This design was run with modified .lib files in place of the original ASAP7 PDK's. Gate delays, capacitances and power were changed (see the excerpt below), so these are not the results of the original ASAP7. The PDK's .lef, .gds and wire RC files are unchanged.

[src/rtl/ram_sp_arbiter_pkg.sv]
// ram_sp_arbiter_pkg: grant encoding, last-grant reset value and address-width helper
package ram_sp_arbiter_pkg;

    typedef enum logic [1:0] {GNT_NONE, GNT_WR, GNT_RD} gnt_e;

    localparam gnt_e LAST_GNT_RST = GNT_RD;

    function automatic int addr_w(input int depth);
        return (depth > 1) ? $clog2(depth) : 1;
    endfunction

endpackage

[src/rtl/ram_req_slot.sv]
// ram_req_slot: one-entry request holding register; frees itself in the cycle it is issued
module ram_req_slot #(
    parameter int W = 8
) (
    input  logic         i_Clk,
    input  logic         i_Rst_L,
    input  logic         i_Valid,
    output logic         o_Ready,
    input  logic [W-1:0] i_Data,
    input  logic         i_Issue,
    output logic         o_Full,
    output logic [W-1:0] o_Data
);

    logic         full;
    logic [W-1:0] data;

    // gated by reset so the slot never looks ready while held in reset
    assign o_Ready = i_Rst_L & (~full | i_Issue);
    assign o_Full  = full;
    assign o_Data  = data;

    always_ff @(posedge i_Clk or negedge i_Rst_L) begin
        if (!i_Rst_L) begin
            full <= 1'b0;
            data <= '0;
        end else if (i_Valid && o_Ready) begin
            full <= 1'b1;
            data <= i_Data;
        end else if (i_Issue) begin
            full <= 1'b0;
        end
    end

endmodule

[src/rtl/ram_sp_arbiter.sv]
// ram_sp_arbiter: single-port RAM front end with write/read request slots and registered read response.
// Define ARB_ROUND_ROBIN_EN for round-robin contention; otherwise writes always win.
module ram_sp_arbiter
    import ram_sp_arbiter_pkg::*;
#(
    parameter int WIDTH = 16,
    parameter int DEPTH = 256,
    localparam int AW   = addr_w(DEPTH)
) (
    input  logic             i_Clk,
    input  logic             i_Rst_L,
    input  logic             i_Wr_Valid,
    output logic             o_Wr_Ready,
    input  logic [AW-1:0]    i_Wr_Addr,
    input  logic [WIDTH-1:0] i_Wr_Data,
    input  logic             i_Rd_Valid,
    output logic             o_Rd_Ready,
    input  logic [AW-1:0]    i_Rd_Addr,
    output logic             o_Rsp_Valid,
    input  logic             i_Rsp_Ready,
    output logic [WIDTH-1:0] o_Rsp_Data,
    output logic             o_Mem_Wr_En,
    output logic [AW-1:0]    o_Mem_Addr,
    output logic [WIDTH-1:0] o_Mem_Wr_Data,
    input  logic [WIDTH-1:0] i_Mem_Rd_Data
);

    logic                  wr_full;
    logic                  rd_full;
    logic                  rd_elig;
    logic [AW+WIDTH-1:0]   wr_pl;
    logic [AW-1:0]         rd_pl;
    logic                  rsp_valid;
    logic [WIDTH-1:0]      rsp_data;
    gnt_e                  gnt;
    gnt_e                  pick;

    ram_req_slot #(.W(AW + WIDTH)) u_wr_slot (
        .i_Clk   (i_Clk),
        .i_Rst_L (i_Rst_L),
        .i_Valid (i_Wr_Valid),
        .o_Ready (o_Wr_Ready),
        .i_Data  ({i_Wr_Addr, i_Wr_Data}),
        .i_Issue (gnt == GNT_WR),
        .o_Full  (wr_full),
        .o_Data  (wr_pl)
    );

    ram_req_slot #(.W(AW)) u_rd_slot (
        .i_Clk   (i_Clk),
        .i_Rst_L (i_Rst_L),
        .i_Valid (i_Rd_Valid),
        .o_Ready (o_Rd_Ready),
        .i_Data  (i_Rd_Addr),
        .i_Issue (gnt == GNT_RD),
        .o_Full  (rd_full),
        .o_Data  (rd_pl)
    );

    // a read may only issue if the response register will be free at the next edge
    assign rd_elig = rd_full & (~rsp_valid | i_Rsp_Ready);

`ifdef ARB_ROUND_ROBIN_EN
    gnt_e last_gnt;

    always_ff @(posedge i_Clk or negedge i_Rst_L) begin
        if (!i_Rst_L)
            last_gnt <= LAST_GNT_RST;
        else if (gnt != GNT_NONE)
            last_gnt <= gnt;
    end

    assign pick = (last_gnt == GNT_WR) ? GNT_RD : GNT_WR;
`else
    assign pick = GNT_WR;
`endif

    always_comb begin
        gnt = GNT_NONE;
        if (wr_full && rd_elig)
            gnt = pick;
        else if (wr_full)
            gnt = GNT_WR;
        else if (rd_elig)
            gnt = GNT_RD;
    end

    assign o_Mem_Wr_En   = gnt == GNT_WR;
    assign o_Mem_Addr    = (gnt == GNT_WR) ? wr_pl[AW+WIDTH-1:WIDTH] : (gnt == GNT_RD) ? rd_pl : '0;
    assign o_Mem_Wr_Data = (gnt == GNT_WR) ? wr_pl[WIDTH-1:0] : '0;

    // refill on a read grant takes precedence over the drain
    always_ff @(posedge i_Clk or negedge i_Rst_L) begin
        if (!i_Rst_L) begin
            rsp_valid <= 1'b0;
            rsp_data  <= '0;
        end else if (gnt == GNT_RD) begin
            rsp_valid <= 1'b1;
            rsp_data  <= i_Mem_Rd_Data;
        end else if (i_Rsp_Ready) begin
            rsp_valid <= 1'b0;
        end
    end

    assign o_Rsp_Valid = rsp_valid;
    assign o_Rsp_Data  = rsp_data;

endmodule

[config.mk]
export PLATFORM = asap7
export DESIGN_NAME = ram_sp_arbiter
export DESIGN_NICKNAME = d
export VERILOG_FILES = /design/src/rtl/ram_sp_arbiter_pkg.sv /design/src/rtl/ram_req_slot.sv /design/src/rtl/ram_sp_arbiter.sv
export SDC_FILE = /design/constraint.sdc
export NUM_CORES = 1
export LEC_CHECK = 0
export BUFFER_PORTS_ARGS = -buffer_cell BUFx2_ASAP7_75t_R
export CAP_MARGIN = 20
export CORE_ASPECT_RATIO = 1.75
export CORE_MARGIN = 2.5
export CORE_UTILIZATION = 25
export CORNER = WC
export CTS_BUF_LIST = BUFx8_ASAP7_75t_R
export CTS_CLUSTER_SIZE = 28
export DETAILED_ROUTE_END_ITERATION = 10
export GPL_TIMING_DRIVEN = 0
export PLACE_DENSITY = 0.49
export SLEW_MARGIN = 20
export SYNTH_ARGS = -nofsm -noshare
export SYNTH_HDL_FRONTEND = slang
export SYNTH_HIERARCHICAL = 1
export SYNTH_MINIMUM_KEEP_SIZE = 0
export SYNTH_SLANG_ARGS = --single-unit
export WC_NLDM_LIB_FILES = /design/modified/asap7sc7p5t_AO_RVT_SS_nldm_211120.lib /design/modified/asap7sc7p5t_INVBUF_RVT_SS_nldm_220122.lib /design/modified/asap7sc7p5t_OA_RVT_SS_nldm_211120.lib /design/modified/asap7sc7p5t_SIMPLE_RVT_SS_nldm_211120.lib /design/modified/asap7sc7p5t_SEQ_RVT_SS_nldm_220123.lib
[constraint.sdc]
# times in ps, capacitances in fF
create_clock -name i_Clk -period 874 [get_ports i_Clk]
set_clock_uncertainty 20 [all_clocks]
set_input_delay 43.7 -clock i_Clk [delete_from_list [all_inputs] [get_ports i_Clk]]
set_output_delay 43.7 -clock i_Clk [all_outputs]
set_load 1 [all_outputs]
[asap7_excerpts/config.mk]
# Some lines of asap7/config.mk
# A value set with ?= is a default, which the design's own settings replace.
export DONT_USE_CELLS          = *x1p*_ASAP7* *xp*_ASAP7*
export DONT_USE_CELLS          += SDF* ICG*
export IO_PLACER_H             ?= M4
export IO_PLACER_V             ?= M5
export PLACE_DENSITY ?= 0.60
export MIN_ROUTING_LAYER       ?= M2
export MIN_CLK_ROUTING_LAYER   ?= M4
export MAX_ROUTING_LAYER       ?= M7
[asap7_excerpts/tech.lef]
# Some lines of asap7/lef/asap7_tech_1x_201209.lef
LAYER M2
  TYPE ROUTING ;
  DIRECTION HORIZONTAL ;
  WIDTH 0.018 ;
  PITCH 0.045 0.036 ;
END M2
LAYER M3
  TYPE ROUTING ;
  DIRECTION VERTICAL ;
  PITCH 0.036 ;
  WIDTH 0.018 ;
END M3
LAYER M4
  TYPE ROUTING ;
  DIRECTION HORIZONTAL ;
  PITCH 0.048 ;
  WIDTH 0.024 ;
END M4
LAYER M5
  TYPE ROUTING ;
  DIRECTION VERTICAL ;
  PITCH 0.048 ;
  WIDTH 0.024 ;
END M5
LAYER M6
  TYPE ROUTING ;
  DIRECTION HORIZONTAL ;
  PITCH 0.064 ;
  WIDTH 0.032 ;
END M6
LAYER M7
  TYPE ROUTING ;
  DIRECTION VERTICAL ;
  PITCH 0.064 ;
  WIDTH 0.032 ;
  TYPE ROUTING ;
  DIRECTION VERTICAL ;
END M7
# Some lines of asap7/lef/asap7sc7p5t_28_R_1x_220121a.lef
SITE asap7sc7p5t
  CLASS CORE ;
  SIZE 0.054 BY 0.270 ;
END asap7sc7p5t
[asap7_excerpts/setRC.tcl]
# Some lines of asap7/setRC.tcl
# kohm/um and fF/um, for estimates until the routed wires are extracted.
set_layer_rc -layer M2 -resistance 4.62311E-02 -capacitance 1.84542E-01
set_layer_rc -layer M3 -resistance 3.63251E-02 -capacitance 1.53955E-01
set_layer_rc -layer M4 -resistance 2.03083E-02 -capacitance 1.89434E-01
set_layer_rc -layer M5 -resistance 1.93005E-02 -capacitance 1.71593E-01
set_layer_rc -layer M6 -resistance 1.18619E-02 -capacitance 1.76146E-01
set_layer_rc -layer M7 -resistance 1.25311E-02 -capacitance 1.47030E-01
set_wire_rc -signal -resistance 3.23151E-02 -capacitance 1.73323E-01
set_wire_rc -clock -resistance 5.13971E-02 -capacitance 1.44549E-01
[asap7_excerpts/modified/cells.lib]
/* modified .lib (not the original values) */
/* An excerpt, not the whole library; the values are the modified ones that the flow read. Cells:
   for some kinds of gate, the type with the most total area after synthesis (run 1). It also covers
   part of the worst setup path after layout (run 1). Delay tables are given for some arcs of that
   path, cut to the rows and columns near its slews and loads. The other tables are samples, cut to
   their first index points. Units and nominal conditions, the same in each file, are given once.
   Other cells, attributes and tables are omitted. */
/* /design/modified/asap7sc7p5t_AO_RVT_SS_nldm_211120.lib (modified) */
library (asap7sc7p5t_AO_RVT_SS_nldm_211120) {
  delay_model : table_lookup;
  capacitive_load_unit (1,ff);
  leakage_power_unit : "1pW";
  time_unit : "1ps";
  voltage_unit : "1V";
  nom_voltage : 0.63;
  lu_table_template (delay_template_7x7_x1) {
    variable_1 : input_net_transition;
    variable_2 : total_output_net_capacitance;
  }
  power_lut_template (power_template_7x7_x1) {
    variable_1 : input_transition_time;
    variable_2 : total_output_net_capacitance;
  }
  cell (AO21x2_ASAP7_75t_R) {
    area : 0.10206;
    leakage_power () {
      value : 3471.09;
    }
    pin (Y) {
      direction : output;
      function : "(A1 * A2) + (B)";
      timing () {
        related_pin : "A1";
        timing_sense : positive_unate;
        timing_type : combinational;
        cell_rise (delay_template_7x7_x1) {
          index_1 ("5, 10");
          index_2 ("1.44, 2.88");
          values ( \
            "25.7733, 30.8356", \
            "26.9276, 31.9879" \
          );
        }
      }
      internal_power () {
        related_pin : "B";
        when : "(!A1 * !A2)";
        rise_power (power_template_7x7_x1) {
          index_1 ("5, 10, 20");
          index_2 ("1.44, 2.88");
          values ( \
            "0.0792854, 0.0828041", \
            "0.0782175, 0.0816938", \
            "0.0755566, 0.0786682" \
          );
        }
      }
    }
    pin (A1) {
      direction : input;
      capacitance : 0.597345;
    }
    pin (A2) {
      direction : input;
      capacitance : 0.614436;
    }
    pin (B) {
      direction : input;
      capacitance : 0.615134;
    }
  }
}
/* /design/modified/asap7sc7p5t_INVBUF_RVT_SS_nldm_220122.lib (modified) */
library (asap7sc7p5t_INVBUF_RVT_SS_nldm_211120) {
  lu_table_template (delay_template_7x7_x1) {
    variable_1 : input_net_transition;
    variable_2 : total_output_net_capacitance;
  }
  cell (BUFx12f_ASAP7_75t_R) {
    area : 0.26244;
    leakage_power () {
      value : 15954.7;
    }
    pin (Y) {
      direction : output;
      function : "A";
      timing () {
        related_pin : "A";
        timing_sense : positive_unate;
        timing_type : combinational;
        cell_fall (delay_template_7x7_x1) {
          index_1 ("20, 40");
          index_2 ("5.76, 11.52");
          values ( \
            "23.2474, 26.0321", \
            "28.7242, 31.5727" \
          );
        }
      }
    }
    pin (A) {
      direction : input;
      capacitance : 2.28458;
    }
  }
  cell (BUFx2_ASAP7_75t_R) {
    area : 0.0729;
    pin (Y) {
      direction : output;
      function : "A";
      timing () {
        related_pin : "A";
        timing_sense : positive_unate;
        timing_type : combinational;
        cell_fall (delay_template_7x7_x1) {
          index_1 ("5, 10, 20");
          index_2 ("1.44, 2.88, 5.76");
          values ( \
            "22.1522, 25.8698, 32.1895", \
            "23.4738, 27.1795, 33.5082", \
            "26.3667, 30.0856, 36.4058" \
          );
        }
      }
    }
    pin (A) {
      direction : input;
      capacitance : 0.531825;
    }
  }
  cell (INVx1_ASAP7_75t_R) {
    area : 0.04374;
    leakage_power () {
      value : 912.234;
    }
    pin (Y) {
      direction : output;
      function : "!A";
      timing () {
        related_pin : "A";
        timing_sense : negative_unate;
        timing_type : combinational;
        cell_rise (delay_template_7x7_x1) {
          index_1 ("10, 20, 40");
          index_2 ("5.76, 11.52, 23.04");
          values ( \
            "24.6963, 45.2973, 86.5038", \
            "26.7139, 47.312, 88.545", \
            "30.9942, 51.5297, 92.6122" \
          );
        }
      }
    }
    pin (A) {
      direction : input;
      capacitance : 0.584554;
    }
  }
}
/* /design/modified/asap7sc7p5t_OA_RVT_SS_nldm_211120.lib (modified) */
library (asap7sc7p5t_OA_RVT_SS_nldm_211120) {
  lu_table_template (delay_template_7x7_x1) {
    variable_1 : input_net_transition;
    variable_2 : total_output_net_capacitance;
  }
  cell (OA21x2_ASAP7_75t_R) {
    area : 0.10206;
    leakage_power () {
      value : 2021.5;
    }
    pin (Y) {
      direction : output;
      function : "(A1 * B) + (A2 * B)";
      timing () {
        related_pin : "A2";
        timing_sense : positive_unate;
        timing_type : combinational;
        cell_fall (delay_template_7x7_x1) {
          index_1 ("10, 20, 40");
          index_2 ("1.44, 2.88");
          values ( \
            "24.0074, 27.3956", \
            "25.7582, 29.1497", \
            "29.7275, 33.102" \
          );
        }
      }
    }
    pin (A1) {
      direction : input;
      capacitance : 0.513005;
    }
    pin (A2) {
      direction : input;
      capacitance : 0.542924;
    }
    pin (B) {
      direction : input;
      capacitance : 0.531608;
    }
  }
}
/* /design/modified/asap7sc7p5t_SIMPLE_RVT_SS_nldm_211120.lib (modified) */
library (asap7sc7p5t_SIMPLE_RVT_SS_nldm_211120) {
  lu_table_template (delay_template_7x7_x1) {
    variable_1 : input_net_transition;
    variable_2 : total_output_net_capacitance;
  }
  power_lut_template (power_template_7x7_x1) {
    variable_1 : input_transition_time;
    variable_2 : total_output_net_capacitance;
  }
  cell (AND2x2_ASAP7_75t_R) {
    area : 0.08748;
    leakage_power () {
      value : 1739.01;
    }
    pin (Y) {
      direction : output;
      function : "(A * B)";
    }
    pin (A) {
      direction : input;
      capacitance : 0.380372;
    }
    pin (B) {
      direction : input;
      capacitance : 0.41683;
    }
  }
  cell (AND2x4_ASAP7_75t_R) {
    area : 0.1458;
    pin (Y) {
      direction : output;
      function : "(A * B)";
      timing () {
        related_pin : "A";
        timing_sense : positive_unate;
        timing_type : combinational;
        cell_fall (delay_template_7x7_x1) {
          index_1 ("20, 40, 80, 160");
          index_2 ("5.76, 11.52, 23.04");
          values ( \
            "27.7057, 33.4223, 43.8905", \
            "32.9684, 38.6686, 49.1548", \
            "41.6249, 47.4959, 58.0226", \
            "53.3444, 59.5334, 70.2366" \
          );
        }
      }
    }
    pin (A) {
      direction : input;
      capacitance : 0.809891;
    }
    pin (B) {
      direction : input;
      capacitance : 0.777642;
    }
  }
  cell (NOR2x1_ASAP7_75t_R) {
    area : 0.08748;
    leakage_power () {
      value : 2001.74;
    }
    pin (Y) {
      direction : output;
      function : "(!A * !B)";
      timing () {
        related_pin : "A";
        timing_sense : negative_unate;
        timing_type : combinational;
        cell_rise (delay_template_7x7_x1) {
          index_1 ("5, 10");
          index_2 ("0.72, 1.44");
          values ( \
            "8.64571, 11.5288", \
            "9.65762, 12.5621" \
          );
        }
      }
      internal_power () {
        related_pin : "B";
        rise_power (power_template_7x7_x1) {
          index_1 ("5, 10, 20");
          index_2 ("0.72, 1.44, 2.88");
          values ( \
            "0.157575, 0.159869, 0.161128", \
            "0.153351, 0.156101, 0.158403", \
            "0.149942, 0.15218, 0.155616" \
          );
        }
      }
    }
    pin (A) {
      direction : input;
      capacitance : 1.00602;
    }
    pin (B) {
      direction : input;
      capacitance : 1.02255;
    }
  }
  cell (OR3x1_ASAP7_75t_R) {
    area : 0.08748;
    leakage_power () {
      value : 1117.62;
    }
    pin (Y) {
      direction : output;
      function : "(A) + (B) + (C)";
      timing () {
        related_pin : "A";
        timing_sense : positive_unate;
        timing_type : combinational;
        cell_rise (delay_template_7x7_x1) {
          index_1 ("5, 10");
          index_2 ("0.72, 1.44");
          values ( \
            "17.7107, 22.1975", \
            "19.3163, 23.8251" \
          );
        }
      }
    }
    pin (A) {
      direction : input;
      capacitance : 0.560163;
    }
    pin (B) {
      direction : input;
      capacitance : 0.521121;
    }
    pin (C) {
      direction : input;
      capacitance : 0.521652;
    }
  }
  cell (TIEHIx1_ASAP7_75t_R) {
    area : 0.04374;
    leakage_power () {
      value : 1.71535;
    }
    pin (H) {
      direction : output;
      function : "1";
    }
  }
}
/* /design/modified/asap7sc7p5t_SEQ_RVT_SS_nldm_220123.lib (modified) */
library (asap7sc7p5t_SEQ_RVT_SS_nldm_220123) {
  lu_table_template (delay_template_7x7) {
    variable_1 : input_net_transition;
    variable_2 : total_output_net_capacitance;
  }
  power_lut_template (passive_power_template_7x1) {
    variable_1 : input_transition_time;
  }
  cell (DFFASRHQNx1_ASAP7_75t_R) {
    area : 0.37908;
    leakage_power () {
      value : 3844.21;
    }
    pin (QN) {
      direction : output;
      function : "IQN";
      timing () {
        related_pin : "CLK";
        timing_sense : non_unate;
        timing_type : rising_edge;
        cell_fall (delay_template_7x7) {
          index_1 ("10, 20, 40");
          index_2 ("1.44, 2.88, 5.76");
          values ( \
            "64.0861, 74.025, 88.4002", \
            "66.6608, 76.6031, 90.9846", \
            "71.4938, 81.4429, 95.8146" \
          );
        }
      }
    }
    pin (CLK) {
      direction : input;
      capacitance : 0.520778;
      internal_power () {
        when : "(!D * !RESETN * !SETN * !QN)";
        rise_power (passive_power_template_7x1) {
          index_1 ("5, 10, 20");
          values ( \
            "0.188919, 0.187519, 0.185303" \
          );
        }
      }
    }
    pin (D) {
      direction : input;
      capacitance : 0.633373;
    }
    pin (RESETN) {
      direction : input;
      capacitance : 0.84483;
    }
    pin (SETN) {
      direction : input;
      capacitance : 1.23169;
    }
    ff (IQN,IQNN) {
      clear : "!SETN";
      clocked_on : "CLK";
      next_state : "!D";
      preset : "!RESETN";
    }
  }
}
Results with the modified .lib:
# Yosys cells after proc, flatten, opt, wreduce, memory -nomap -nowiden

Cells that the tools add are included.

Bits in latches: 0
Memories kept: 0
Register bits: 51
ROM bits: 0
RAM bits: 0
Input bits: 53
Word-level logic and storage cells: 35

Mux-type cells: 12
Equal/unequal tests: 2
Bitwise operators: 9
$add $sub $neg: 0
$mul: 0
Divide/modulo/power cells: 0
Reduce and logical (&&, ||, !) cells: 6
Shifts and indexed selects: 0
$lt $le $gt $ge: 0

Operators with widths:

| operator             | count |
|---|---|
| $mux W16             | 1 |
| $mux W8              | 2 |
| $mux W1              | 6 |
| $mux W2              | 3 |
| $reduce_bool A2 Y1   | 3 |
| $and A1 B1 Y1        | 3 |
| $logic_and A1 B1 Y1  | 3 |
| $not A1 Y1           | 3 |
| $or A1 B1 Y1         | 3 |
| $eq A2 B1 Y1 const B | 1 |
| $eq A2 B2 Y1 const B | 1 |

# Depth between registers and ports, before layout

Gate-level depths: netlist (run 1).

Word-level depth: 11
Mapped depth: 9
Depth with buffers taken out: 6

# Modules after synthesis

The synthesis (run 1) kept the hierarchy.

Modules (own cells, without submodules):

| module                    | cells an instance | seq. area each (um2) | times used | area an instance (um2) |
|---|---|---|---|---|
| ram_req_slot at u_wr_slot | 108               | 9.477                | 1          | 16.402 |
| ram_sp_arbiter            | 111               | 6.444                | 1          | 14.347 |
| ram_req_slot at u_rd_slot | 41                | 3.412                | 1          | 6.284 |

# Least setup slack after synthesis (run 1)

Ideal clock, no wire load.

Path type: register to register
From: register u_wr_slot.full (netlist: u_wr_slot/o_Full)
To: register u_rd_slot.data[0] (netlist: u_rd_slot/o_Data[0])
Arrival: 277.9 ps
Buffers on the path: 3
Path slack: 552.6 ps
Cell stages (with the launch flop): 10
Period minus slack after synthesis: 321.4 ps
Required time: 830.5 ps
Cells stage by stage: DFFASRHQNx1 -> INVx1 -> INVx1 -> AND2x4 -> BUFx12f -> OA211x2 -> BUFx12f -> BUFx12f -> NOR2x1 -> AO21x2

Longest elaborated chain between the ends: 6
Elaborated cells on any way between the ends: 7
Classes of those cells: eq/ne (1); mux (2); bitwise (2); reduce/logical (2)

RTL lines:

| element                                        | line                                       | source |
|---|---|---|
| start: declaration                             | ram_req_slot.sv:15                         | `logic full;` |
| start signal: assignment                       | ram_req_slot.sv:25                         | `full <= 1'b0;` |
| start signal: assignment                       | ram_req_slot.sv:28                         | `full <= 1'b1;` |
| start signal: assignment                       | ram_req_slot.sv:31                         | `full <= 1'b0;` |
| $mux W2 or $logic_and A1 B1 Y1 (tied branches) | ram_sp_arbiter.sv:82, ram_sp_arbiter.sv:80 |  |
| $mux W2 (*)                                    | ram_sp_arbiter.sv:80                       | `if (wr_full && rd_elig)` |
| $eq A2 B2 Y1 (*)                               | ram_sp_arbiter.sv:55                       | `.i_Issue (gnt == GNT_RD),` |
| $or A1 B1 Y1 (*)                               | ram_req_slot.sv:19                         | `assign o_Ready = i_Rst_L & (~full \| i_Issue);` |
| $and A1 B1 Y1 (*)                              | ram_req_slot.sv:19                         |  |
| $logic_and A1 B1 Y1 (*)                        | ram_req_slot.sv:27                         | `end else if (i_Valid && o_Ready) begin` |
| end signal: assignment                         | ram_req_slot.sv:29                         | `data <= i_Data;` |
| end: declaration                               | ram_req_slot.sv:16                         | `logic [W-1:0] data;` |

Mark *: on every way between the ends. The rest lies on a longest branch, timed or not.
A chain may end at the register's enable or synchronous reset.

# Worst setup path after layout (run 1)

From: register u_wr_slot.full (netlist: u_wr_slot/o_Full)
To: output port o_Rd_Ready

Longest elaborated chain between the ends: 5
Elaborated cells on any way between the ends: 6
Classes of those cells: eq/ne (1); mux (2); bitwise (2); reduce/logical (1)

RTL lines:

| element                                        | line                                       | source |
|---|---|---|
| $mux W2 or $logic_and A1 B1 Y1 (tied branches) | ram_sp_arbiter.sv:82, ram_sp_arbiter.sv:80 |  |
| $mux W2 (*)                                    | ram_sp_arbiter.sv:80                       |  |
| $eq A2 B2 Y1 (*)                               | ram_sp_arbiter.sv:55                       |  |
| $or A1 B1 Y1 (*)                               | ram_req_slot.sv:19                         |  |
| $and A1 B1 Y1 (*)                              | ram_req_slot.sv:19                         |  |
| end: declaration                               | ram_sp_arbiter.sv:17                       | `output logic o_Rd_Ready,` |

Marks and branches as above.

# Cells and area after synthesis (run 1), for the excerpt's cell types

Instances and area:

| library cell    | count | total area (um2) |
|---|---|---|
| DFFASRHQNx1     | 51    | 19.333 |
| NOR2x1          | 32    | 2.799 |
| AO21x2          | 24    | 2.449 |
| INVx1           | 55    | 2.406 |
| OA21x2          | 19    | 1.939 |
| BUFx12f         | 6     | 1.575 |
| AND2x2          | 16    | 1.400 |
| OR3x1           | 16    | 1.400 |
| BUFx2           | 4     | 0.292 |
| AND2x4          | 1     | 0.146 |
| TIEHIx1         | 3     | 0.131 |
| other types (7) | 33    | 3.164 |
| all cells       | 260   | 37.033 |

# Slew, load and delay along the final worst setup path (run 1)

With extracted wires. A load is pins plus wire; the timer also models wire resistance, so a delay can differ from the table's value at that load.

Path type: register to output
Launch clock arrival: 56.6 ps

Arcs:

| library cell | arc       | edge in and out | wire delay to the input (ps) | input slew (ps) | load capacitance (fF) | arc delay (ps) | output arrival (ps) |
|---|---|---|---|---|---|---|---|
| DFFASRHQNx1  | CLK to QN | rise to fall    | 0.0                          | 25.2            | 1.94                  | 71.3           | 127.8 |
| INVx1        | A to Y    | fall to rise    | 0.2                          | 35.8            | 6.26                  | 31.6           | 159.6 |
| INVx1        | A to Y    | rise to fall    | 0.6                          | 54.9            | 7.14                  | 31.9           | 192.1 |
| AND2x4       | A to Y    | fall to fall    | 1.7                          | 47.1            | 7.46                  | 35.7           | 229.6 |
| BUFx12f      | A to Y    | fall to fall    | 1.4                          | 20.7            | 8.76                  | 24.2           | 255.2 |
| OA21x2       | A2 to Y   | fall to fall    | 0.8                          | 13.7            | 0.59                  | 22.7           | 278.6 |
| BUFx2        | A to Y    | fall to fall    | 0.0                          | 8.7             | 1.33                  | 22.8           | 301.4 |

Arrival: 301.6 ps
Required time: 810.3 ps
Path slack: 508.7 ps

Results with the modified .lib:
==> summary.md, run 1 <==
| Metric | Value |
|---|---|
| CP Max Fanout | 12 |
| Sink Count | between 50 and 60 |
| Switching portion of total power | approximately 37% |
| Crit Path Category | reg -> out |
| Antenna cells | 0 |
| Root buffer cell | BUFx8 |
| Worst slack, placed | roughly 520 ps |
| Slowest cell on crit path | DFFASRHQNx1 |
| Worst path max stage delay | 71 ps |
| Final worst path period share | about two fifths |
| Postcts setup bufs | 0 |
| Total gr overflow | 0 |
| Die height | around 21 microns |
| Setup violators final | 0 |
| Nets@finish | about 500 |
| Via count | about 2.9k |
| R2r setup slk | between 500 and 600 ps |
| Slew Limit Fails | 0 |
| Hold crit path type | in -> reg |
| I/O pin total | just under 100 |
| ANT nets after route | 0 |
| Mapped Cells | between 200 and 300 |
| P_sw | about 0.072 mW |
| CP Launch Type | flip-flop |
| WL M2 | roughly 350 microns |
| Clk Latency, worst-skew pair | 57 ps |
| Flops & latches, synth | 51 |
| Crit-path cells | INVx1 -> INVx1 -> AND2x4 -> BUFx12f -> OA21x2 -> BUFx2 |
| Num CTS Buffers | 5 |
| Via density | 5.07 |
| CP bufs+invs | 4 |
| Cell family with most CP delay | buffers and inverters |
| Initial Utilization | about a quarter |
| Reg2reg end | u_rd_slot/o_Data[0] |
| RSZ-0062 raised after global routing | no |
| Logic pwr share | 42.1% |
| Htree depth | 2 |
| Hold Path Stages | 3 |
| Status | completed |
| Fin crit period | roughly 370 ps |
| # DRC | 0 |
| Detailed Place HPWL | between 800 and 900 microns |
| FF-to-FF Start | u_wr_slot/o_Full |
| Routed WL | around 1000 microns |
| Max-slew headroom | between 70% and 80% |
| Syn avg cell area | 0.142 sq um |
| Clk buf depth | 2 |
| Site Rows | between 50 and 60 |
| PnR worst setup slack | between 500 and 600 ps |
| TritonRoute pass-1 iters | 4 |
| Critical Path AT | 302 ps |
| Cells on worst reg2reg path | 9 |
| Synth warnings | 34 |
| M4 wire len | roughly 130 microns |
| Layout cell share with drive strength beyond 1 | ~48% |
| Hold EP | o_Rsp_Valid |
| Synth-to-Final Area Change | 45.0% |
| Synth Cell Area | between 30 and 40 sq um |
| Critical Path Sink Type | output pin |
| Clk pin slew, worst setup/hold paths | 25 ps |
| Worst path most repeated cell | INVx1 |
| Max frequency | 2740 MHz |
| Fin cells | roughly 560 |
| Maximum VDD drop | 790 uV |
| Pwr dens | approximately 3600 nW/um^2 |
| Worst Hold Launch | i_Rsp_Ready |
| Starting DRT DRC Count | between 40 and 50 |
| Max-Cap Viols | 0 |
| Pleak | 669 nW |
| GP Congestion | about 0.53 |
| M3 wire length | between 400 and 500 microns |
| Final Hold Vio Count | 0 |
| Routed WL per cell | 1.83 microns |
| Synth unique cells | 18 |
| Core area | about 140 sq um |
| Die X | about 14 microns |
| Placed insts | 522 |
| Vias in the first global route | ~2.9k |
| Die ar. | ~300 sq um |
| First-pass GRT wire length | 1570 microns |
| All-Layer GR Usage | under 10% |
| Clock Power Share | about 17% |
| Port bufs | 96 |
| P_int | around 0.12 mW |
| TritonCTS clock tree | done |
| Worst EP required | 810 ps |
| Register share of total power | between 40 and 50% |
| Largest net degree at the start of global routing | 27 |
| Slew @ Worst Pin | roughly 83 ps |
| Sequential fraction of the synthesis area | 52.2% |
| Final TNS setup | 0 ps |
timing repair:
item	4_1_cts	5_1_grt
endpoints found under the hold margin	45	1
hold buffers	34	1
resized for setup	0	0
power by group through the flow:
stage	logic, mW	registers (mW)	clock network, mW
global placement	0.0806	0.0805	0
detailed placement	0.0814	0.0806	0
global route	0.0881	0.0808	0.0351
CTS	0.0836	0.0797	0.0337
finish	0.0814	0.0794	0.0323
floorplan	0.0557	0.0794	0
cells in the mapped netlist, drive strengths merged:
library cell	n	share of area (%)
INV	55	6.5
DFFASRHQN	51	52
AO21	40	10
NOR2	32	7.6
OA21	19	5.2
AND2	17	4.2
OR3	16	3.8
BUF	13	5.9
AND3	8	1.9
AO22	3	1.1
TIEHI	3	0.35
OA211	2	0.63
OAI21	1	0.31
sequential cells by signal, summed over array words and instances, names as in the netlist:
| register | count |
|---|---|
| o_Rsp_Valid | 1 |
| o_Rsp_Data | 16 |
| u_rd_slot/o_Data | 8 |
| u_wr_slot/o_Full | 1 |
| u_rd_slot/o_Full | 1 |
| u_wr_slot/o_Data | 24 |
metrics by stage:
step	power, mW	area [sq um]	hold WS, ps	util (%)
6_report	0.193	53.7	1.92	37.6
5_1_grt	0.204	53.7	0.419	37.6
4_1_cts	0.197	53.6	0.136	37.5
3_5_place_dp	0.162	50.1	39.3	35.0
3_3_place_gp	0.161	49.5	47.0	34.6
2_1_floorplan	0.135	39.1	3.93	-
cell type report:
| type | count | area, sq um |
|---|---|---|
| Clock buffer | 5 | 0.875 |
| Tap cell | 116 | 3.38 |
| Inverter | 55 | 2.41 |
| Sequential cell | 51 | 19.3 |
| Clock inverter | 2 | 0.190 |
| Multi-Input combinational cell | 138 | 13.0 |
| Fill cell | 750 | 89.2 |
| Timing Repair Buffer | 133 | 10.1 |
| Buffer | 13 | 2.19 |
| Tie cell | 51 | 2.23 |
logic make-up after synthesis:
| kind of cell | count (synthesis) | synth area share [%] |
|---|---|---|
| and+or+nand+nor | 73 | 17.4 |
| AOI/OAI and AO/OA | 65 | 17.6 |
| other | 3 | 0.354 |
| DFF | 51 | 52.2 |
| buffers and inverters | 68 | 12.4 |
cell usage in the layout (no fill, tap or decap):
master,instances
BUFx2,134
INVx1,55
DFFASRHQNx1,51
TIEHIx1,51
NOR2x1,32
AO21x2,24
OA21x2,19
AND2x2,16
AO21x1,16
OR3x1,16
AND3x1,8
BUFx12f,6
BUFx8,5
AO22x1,3
BUFx3,3
OA211x2,2
AND2x4,1
OAI21x1,1
BUFx6f,1
INVx4,1
INVx5,1
BUFx16f,1
BUFx12,1
routing by layer:
metal,vias to the layer above,share of wire [%],GRT usage (%)
M7,-,0,0
M6,2,0,0
M5,4,7.2,2.19
M4,55,12,2.89
M3,142,47,8.21
M2,1528,33,7.49
M1,1126,-,-
worst max path at each step:
stage	slack (ps)	startpoint	to	cells past startpoint
after floorplan	553	u_wr_slot/o_Full	u_rd_slot/o_Data[0]	9
after global placement	481	i_Rst_L	u_wr_slot/o_Data[5]	5
after detailed placement	521	u_wr_slot/o_Full	u_rd_slot/o_Data[1]	9
after CTS	504	u_wr_slot/o_Full	o_Rd_Ready	6
after global routing	489	u_wr_slot/o_Full	o_Rd_Ready	6
final	509	u_wr_slot/o_Full	o_Rd_Ready	6
worst min-delay path: stages:
cell    delay (ps)
BUFx2           19
INVx1            6
AO22x1          27
Power figures use the tool's default switching activity.
==> inputs of run 2 (changes only) <==
==> constraint.sdc (replaced) <==
# times in ps, capacitances in fF
create_clock -name i_Clk -period 380 [get_ports i_Clk]
set_clock_uncertainty 20 [all_clocks]
set_input_delay 19 -clock i_Clk [delete_from_list [all_inputs] [get_ports i_Clk]]
set_output_delay 19 -clock i_Clk [all_outputs]
set_load 1 [all_outputs]
Results with the modified .lib:
==> summary.md, run 2 (synthesized netlist as in run 1, its figures left out) <==
| Metric | Value |
|---|---|
| Cells on worst reg2reg path | 9 (unchanged) |
| Final Hold Vio Count | 1 (was 0) |
| Starting DRT DRC Count | 35 (was 46) |
| Root buffer cell | BUFx8 (unchanged) |
| Clk Latency, worst-skew pair | 57 ps (about the same) |
| TritonCTS clock tree | done (unchanged) |
| Via count | 3079 (was 2857) |
| P_sw | 0.168 mW (was 0.0724 mW) |
| Switching portion of total power | 37.5% (about the same) |
| Clk buf depth | 2 (unchanged) |
| Clk pin slew, worst setup/hold paths | 25 ps (about the same) |
| Htree depth | 2 (unchanged) |
| Largest register FFs | 24 (unchanged) |
| Sink Count | 51 (unchanged) |
| Die X | 14.2 microns (unchanged) |
| CP Max Fanout | 12 (unchanged) |
| CP Launch Type | flip-flop (unchanged) |
| Detailed Place HPWL | 831 microns (unchanged) |
| FF-to-FF Start | u_wr_slot/o_Full (unchanged) |
| Layout cell share with drive strength beyond 1 | 53.6% (was 48.0%) |
| Hold crit path type | in -> async (was in -> reg) |
| Die height | 21.1 microns (unchanged) |
| Slew Limit Fails | 0 (unchanged) |
| Vias in the first global route | 3088 (was 2865) |
| Pleak | 741 nW (was 669 nW) |
| Leading cell type in the layout, fill and taps excluded | BUFx2 (unchanged) |
| Postcts setup bufs | 0 (unchanged) |
| Core area | 143 sq um (unchanged) |
| RSZ-0062 raised after global routing | no (unchanged) |
| Hold WS | -0.704 ps (was 1.92 ps) |
| Crit Path Category | reg -> reg (was reg -> out) |
| Pwr dens | 7790 nW/um^2 (was 3600 nW/um^2) |
| Synth-to-Final Area Change | 55.6% (was 45.0%) |
| Clock Power Share | 16.5% (was 16.7%) |
| Setup violators final | 0 (unchanged) |
| ANT nets after route | 0 (unchanged) |
| Routed WL | 1060 microns (was 1030 microns) |
| Critical Path AT | 372 ps (was 302 ps) |
| Final worst path period share | 93.7% |
| I/O pin total | 97 (unchanged) |
| Port bufs | 96 (unchanged) |
| Max-Cap Viols | 0 (unchanged) |
| Via density | 4.98 (was 5.07) |
| Nets@finish | 555 (was 501) |
| Logic pwr share | 42.8% (was 42.1%) |
| Num CTS Buffers | 5 (unchanged) |
| Reg2reg end | u_rd_slot/o_Data[0] (unchanged) |
| Failing checks | negative hold slack |
| Slew @ Worst Pin | 84.1 ps (was 83.4 ps) |
| Maximum VDD drop | 1790 uV (was 790 uV) |
| Antenna cells | 0 (unchanged) |
| First-pass GRT wire length | 1630 microns (was 1570 microns) |
| Fin crit period | approximately 360 ps |
| Max-slew headroom | 73.7% (was 73.9%) |
| Die ar. | 300 sq um (unchanged) |
| Worst EP required | 396 ps (was 810 ps) |
| GP Congestion | 0.530 (unchanged) |
| All-Layer GR Usage | 4.32% (was 4.22%) |
| Routed WL per cell | 1.71 microns (was 1.83 microns) |
| TritonRoute pass-1 iters | 3 (was 4) |
| Max frequency | about 2800 MHz |
| Register share of total power | 40.7% (was 41.1%) |
| Site Rows | 58 (unchanged) |
| Total gr overflow | 0 (unchanged) |
| P_int | 0.280 mW (was 0.120 mW) |
| Final TNS setup | 0 ps (unchanged) |
| Status | finished with violations (was completed) |
| Initial Utilization | 25.9% (unchanged) |
| # DRC | 0 (unchanged) |
| CTS resizes | 0 (unchanged) |
| Largest net degree at the start of global routing | 27 (unchanged) |
| Critical Path Sink Type | flip-flop (was output pin) |
| Most frequent cells in the layout | BUFx2, INVx1, DFFASRHQNx1, TIEHIx1, NOR2x1 (unchanged) |
| R2r setup slk | 24 ps (was 519 ps) |
run 2: how the worst max path moves through the flow:
stage | startpoint | endpoint | slack (ps)
2_1_floorplan | u_wr_slot/o_Full | u_rd_slot/o_Data[0] | 59
3_3_place_gp | i_Rst_L | u_wr_slot/o_Data[5] | 12
3_5_place_dp | u_wr_slot/o_Full | u_rd_slot/o_Data[1] | 27
4_1_cts | u_wr_slot/o_Full | u_rd_slot/o_Data[0] | 23
5_1_grt | u_wr_slot/o_Full | u_rd_slot/o_Data[0] | 8
6_report | u_wr_slot/o_Full | u_rd_slot/o_Data[0] | 24
run 2: worst max-delay path, stage by stage (launching register included):
cell	delay (ps)
DFFASRHQNx1	72
INVx1	32
INVx1	32
AND2x4	36
BUFx12f	24
OA211x2	35
BUFx12f	24
BUFx12f	23
NOR2x1	9
AO21x2	20
run 2: area by class of cell:
| type | instances | area (sq um) |
|---|---|---|
| buffer | 13 | 2.19 |
| clock buffer | 5 | 0.875 |
| clock inverter | 2 | 0.190 |
| fill | 746 | 85.3 |
| inverter | 55 | 2.41 |
| multi-input combinational | 138 | 13.0 |
| sequential | 51 | 19.3 |
| tap | 116 | 3.38 |
| tie | 51 | 2.23 |
| timing repair buffer | 187 | 14.1 |
run 2: power groups by stage:
stage / clock network, mW / logic (mW) / registers (mW)
after global placement: 0 / 0.185 / 0.185
after floorplan: 0 / 0.128 / 0.182
final: 0.0741 / 0.192 / 0.183
after CTS: 0.0774 / 0.197 / 0.183
after detailed placement: 0 / 0.187 / 0.185
after global routing: 0.0805 / 0.208 / 0.186
run 2: per-layer routing:
metal	share of wire (%)	vias to the layer above	wire length, microns	GRT usage, %
M4	12	52	123	2.76
M7	0	-	0	0
M5	6.8	2	72	2.09
M6	0	2	0	0
M2	34	1633	361	7.81
M1	-	1234	-	-
M3	47	156	499	8.56
run 2: what timing repair did:
| item | in CTS | in global routing |
|---|---|---|
| hold buffers | 89 | 0 |
| endpoints found under the setup margin | 0 | 0 |
| hold endpoints to repair | 92 | 0 |
run 2: through the flow:
stage               total power [mW]  instances  cell area (sq um)  util, %  worst slack [ps]
floorplan                      0.310        308               39.1        -              58.6
global placement               0.370        520               49.5     34.6              11.6
detailed placement             0.372        522               50.1     35.0              27.3
CTS                            0.458        618               57.6     40.3              22.5
global route                   0.474        618               57.6     40.3              7.81
finish                         0.449        618               57.6     40.3              23.8
==> inputs of run 3 (changes only) <==
--- a/config.mk
+++ b/config.mk
@@ -15,7 +15,7 @@
 export CTS_CLUSTER_SIZE = 28
 export DETAILED_ROUTE_END_ITERATION = 10
 export GPL_TIMING_DRIVEN = 0
-export PLACE_DENSITY = 0.49
+export PLACE_DENSITY = 0.5
 export SLEW_MARGIN = 20
 export SYNTH_ARGS = -nofsm -noshare
 export SYNTH_HDL_FRONTEND = slang
==> constraint.sdc (replaced) <==
# times in ps, capacitances in fF
create_clock -name i_Clk -period 325 [get_ports i_Clk]
set_clock_uncertainty 20 [all_clocks]
set_input_delay 32.5 -clock i_Clk [delete_from_list [all_inputs] [get_ports i_Clk]]
set_output_delay 32.5 -clock i_Clk [all_outputs]
set_load 1 [all_outputs]
Results with the modified .lib:
==> summary.md, run 3 (synthesized netlist as in run 1, its figures left out) <==
| Metric | Value |
|---|---|
| Largest net degree at the start of global routing | 27 (unchanged) |
| Hold crit path type | in -> reg (was in -> async) |
| Via count | 2872 (was 3079) |
| TritonRoute pass-1 iters | 2 (was 3) |
| P_sw | 0.198 mW (was 0.168 mW) |
| Reg2reg end | u_rd_slot/o_Data[1] (was u_rd_slot/o_Data[0]) |
| RSZ-0062 raised after global routing | yes (was no) |
| Worst EP required | 273 ps (was 396 ps) |
| Area of the multi-input gates | 13.0 sq um (unchanged) |
| Die ar. | 300 sq um (unchanged) |
| Total gr overflow | 0 (unchanged) |
| Maximum VDD drop | 2410 uV (was 1790 uV) |
| Clk buf depth | 2 (unchanged) |
| Die height | 21.1 microns (unchanged) |
| # DRC | 0 (unchanged) |
| Design area | 55.0 sq um (was 57.6 sq um) |
| Fin cells | 578 (was 618) |
| Antenna cells | 0 (unchanged) |
| Final worst path period share | a little over nine tenths |
| DP Area | 50.2 sq um (was 50.1 sq um) |
| Die X | 14.2 microns (unchanged) |
| I/O pin total | 97 (unchanged) |
| All-Layer GR Usage | 4.21% (was 4.32%) |
| Placed insts | 522 (unchanged) |
| P_int | 0.330 mW (was 0.280 mW) |
| Routed WL | 1030 microns (was 1060 microns) |
| Register share of total power | 40.4% (was 40.7%) |
| Via density | 4.97 (was 4.98) |
| Max frequency | approximately 3100 MHz |
| Slew Limit Fails | 0 (unchanged) |
| Final Hold Vio Count | 0 (was 1) |
| Num CTS Buffers | 5 (unchanged) |
| TritonCTS clock tree | done (unchanged) |
| Final Core Density | 38.5% (was 40.3%) |
| Most frequent cells in the layout | BUFx2, INVx1, DFFASRHQNx1, TIEHIx1, NOR2x1 (unchanged) |
| Core area | 143 sq um (unchanged) |
| Starting DRT DRC Count | 43 (was 35) |
| Pwr dens | 9620 nW/um^2 (was 7790 nW/um^2) |
| Clk pin slew, worst setup/hold paths | 25 ps (about the same) |
| Cells on worst reg2reg path | 8 (was 9) |
| Site Rows | 58 (unchanged) |
| R2r setup slk | 14 ps (was 24 ps) |
| First-pass GRT wire length | 1580 microns (was 1630 microns) |
| GP Congestion | 0.520 (was 0.530) |
| CP Max Fanout | 6 (was 12) |
| Slew @ Worst Pin | 62.2 ps (was 84.1 ps) |
| Clock Power Share | 16.5% (about the same) |
| Switching portion of total power | 37.5% (about the same) |
| Status | completed (was finished with violations) |
| Tot Pwr | 0.529 mW (was 0.449 mW) |
| Filler instances | 781 (was 746) |
| Htree depth | 2 (unchanged) |
| Hold WS | 3.82 ps (was -0.704 ps) |
| ANT nets after route | 0 (unchanged) |
| Synth-to-Final Area Change | 48.4% (was 55.6%) |
| CP Launch Type | flip-flop (unchanged) |
| Root buffer cell | BUFx8 (unchanged) |
| Crit Path Category | reg -> out (was reg -> reg) |
| Max-Cap Viols | 0 (unchanged) |
| Fin crit period | roughly 320 ps |
| Critical Path End | o_Mem_Addr[1] (was u_rd_slot/o_Data[0]) |
| Max-slew headroom | 80.6% (was 73.7%) |
| FF-to-FF Start | o_Rsp_Valid (was u_wr_slot/o_Full) |
| Port bufs | 96 (unchanged) |
| Critical Path Sink Type | output pin (was flip-flop) |
| Clk Latency, worst-skew pair | 57 ps (about the same) |
| Nets@finish | 514 (was 555) |
| Setup crit start | u_rd_slot/o_Full (was u_wr_slot/o_Full) |
| Logic pwr share | 43.1% (was 42.8%) |
| Sequential cell area | 19.3 sq um (unchanged) |
| Setup violators final | 0 (unchanged) |
| Vias in the first global route | 2868 (was 3088) |
| Sink Count | 51 (unchanged) |
| Pleak | 700 nW (was 741 nW) |
| Layout cell share with drive strength beyond 1 | 50.0% (was 53.6%) |
| Routed WL per cell | 1.78 microns (was 1.71 microns) |
| Largest register FFs | 24 (unchanged) |
| Initial Utilization | 25.9% (unchanged) |
| Leading cell type in the layout, fill and taps excluded | BUFx2 (unchanged) |
| Critical Path AT | 265 ps (was 372 ps) |
| Detailed Place HPWL | 831 microns (about the same) |
-- run 3: cell count changes in the layout (fill, tap and decap cells not counted), sizes merged --
cell / delta
BUF: -41
INV: +1
-- run 3: worst min path at each step --
| stage | startpoint | endpoint | depth (start not counted) |
|---|---|---|---|
| 2_1_floorplan | i_Rst_L | o_Rsp_Data[0] | 0 |
| 3_3_place_gp | i_Wr_Addr[2] | u_wr_slot/o_Data[18] | 2 |
| 3_5_place_dp | i_Rst_L | u_wr_slot/o_Data[3] | 1 |
| 4_1_cts | i_Wr_Addr[5] | u_wr_slot/o_Data[21] | 3 |
| 5_1_grt | i_Wr_Data[0] | u_wr_slot/o_Data[0] | 3 |
| 6_report | i_Wr_Data[0] | u_wr_slot/o_Data[0] | 3 |
-- run 3: cell type report --
type | instances | area share (%)
sequential | 51 | 35.2
inverter | 55 | 4.46
clock inverter | 3 | 0.398
buffer | 13 | 3.98
timing repair buffer | 146 | 20.6
clock buffer | 5 | 1.59
multi-input combinational | 138 | 23.6
tap | 116 | 6.15
tie | 51 | 4.06
-- run 3: power groups by stage --
stage / Sequential, mW / Clock, mW / Combinational, mW
floorplan: 0.213 / 0 / 0.149
global placement: 0.216 / 0 / 0.215
detailed placement: 0.217 / 0 / 0.218
CTS: 0.214 / 0.0910 / 0.229
global route: 0.217 / 0.0942 / 0.246
finish: 0.214 / 0.0872 / 0.228
-- run 3: metrics by stage --
step / setup TNS, ps / worst slack (ps)
after floorplan: 0 / 3.64
after global placement: -1674 / -55.3
after detailed placement: -126 / -26.8
after CTS: 0 / 2.90
after global routing: -6.86 / -3.49
final: 0 / 7.50
-- run 3: what timing repair did --
item / in CTS / in global routing
hold endpoints to repair: 58 / 0
hold buffers: 38 / 0
setup buffers: 5 / 5
gates resized for setup: 3 / 6
endpoints found under the setup margin: 17 / 7
pin swaps: 0 / 1
-- run 3: worst max-delay path, stage by stage (launching register included) --
cell and delay (ps):
DFFASRHQNx1 74, INVx2 10, OA21x2 31, BUFx3 25
AND3x1 27, AO21x1 21, BUFx3 20
-- run 3: layer usage --
layer  routed length [microns]  share of wire [%]  GRT usage [%]
M6                           0                  0              0
M2                         326                 32           7.10
M3                         502                 49           8.65
M5                          68                6.6           1.93
M4                         132                 13           2.94
M7                           0                  0              0
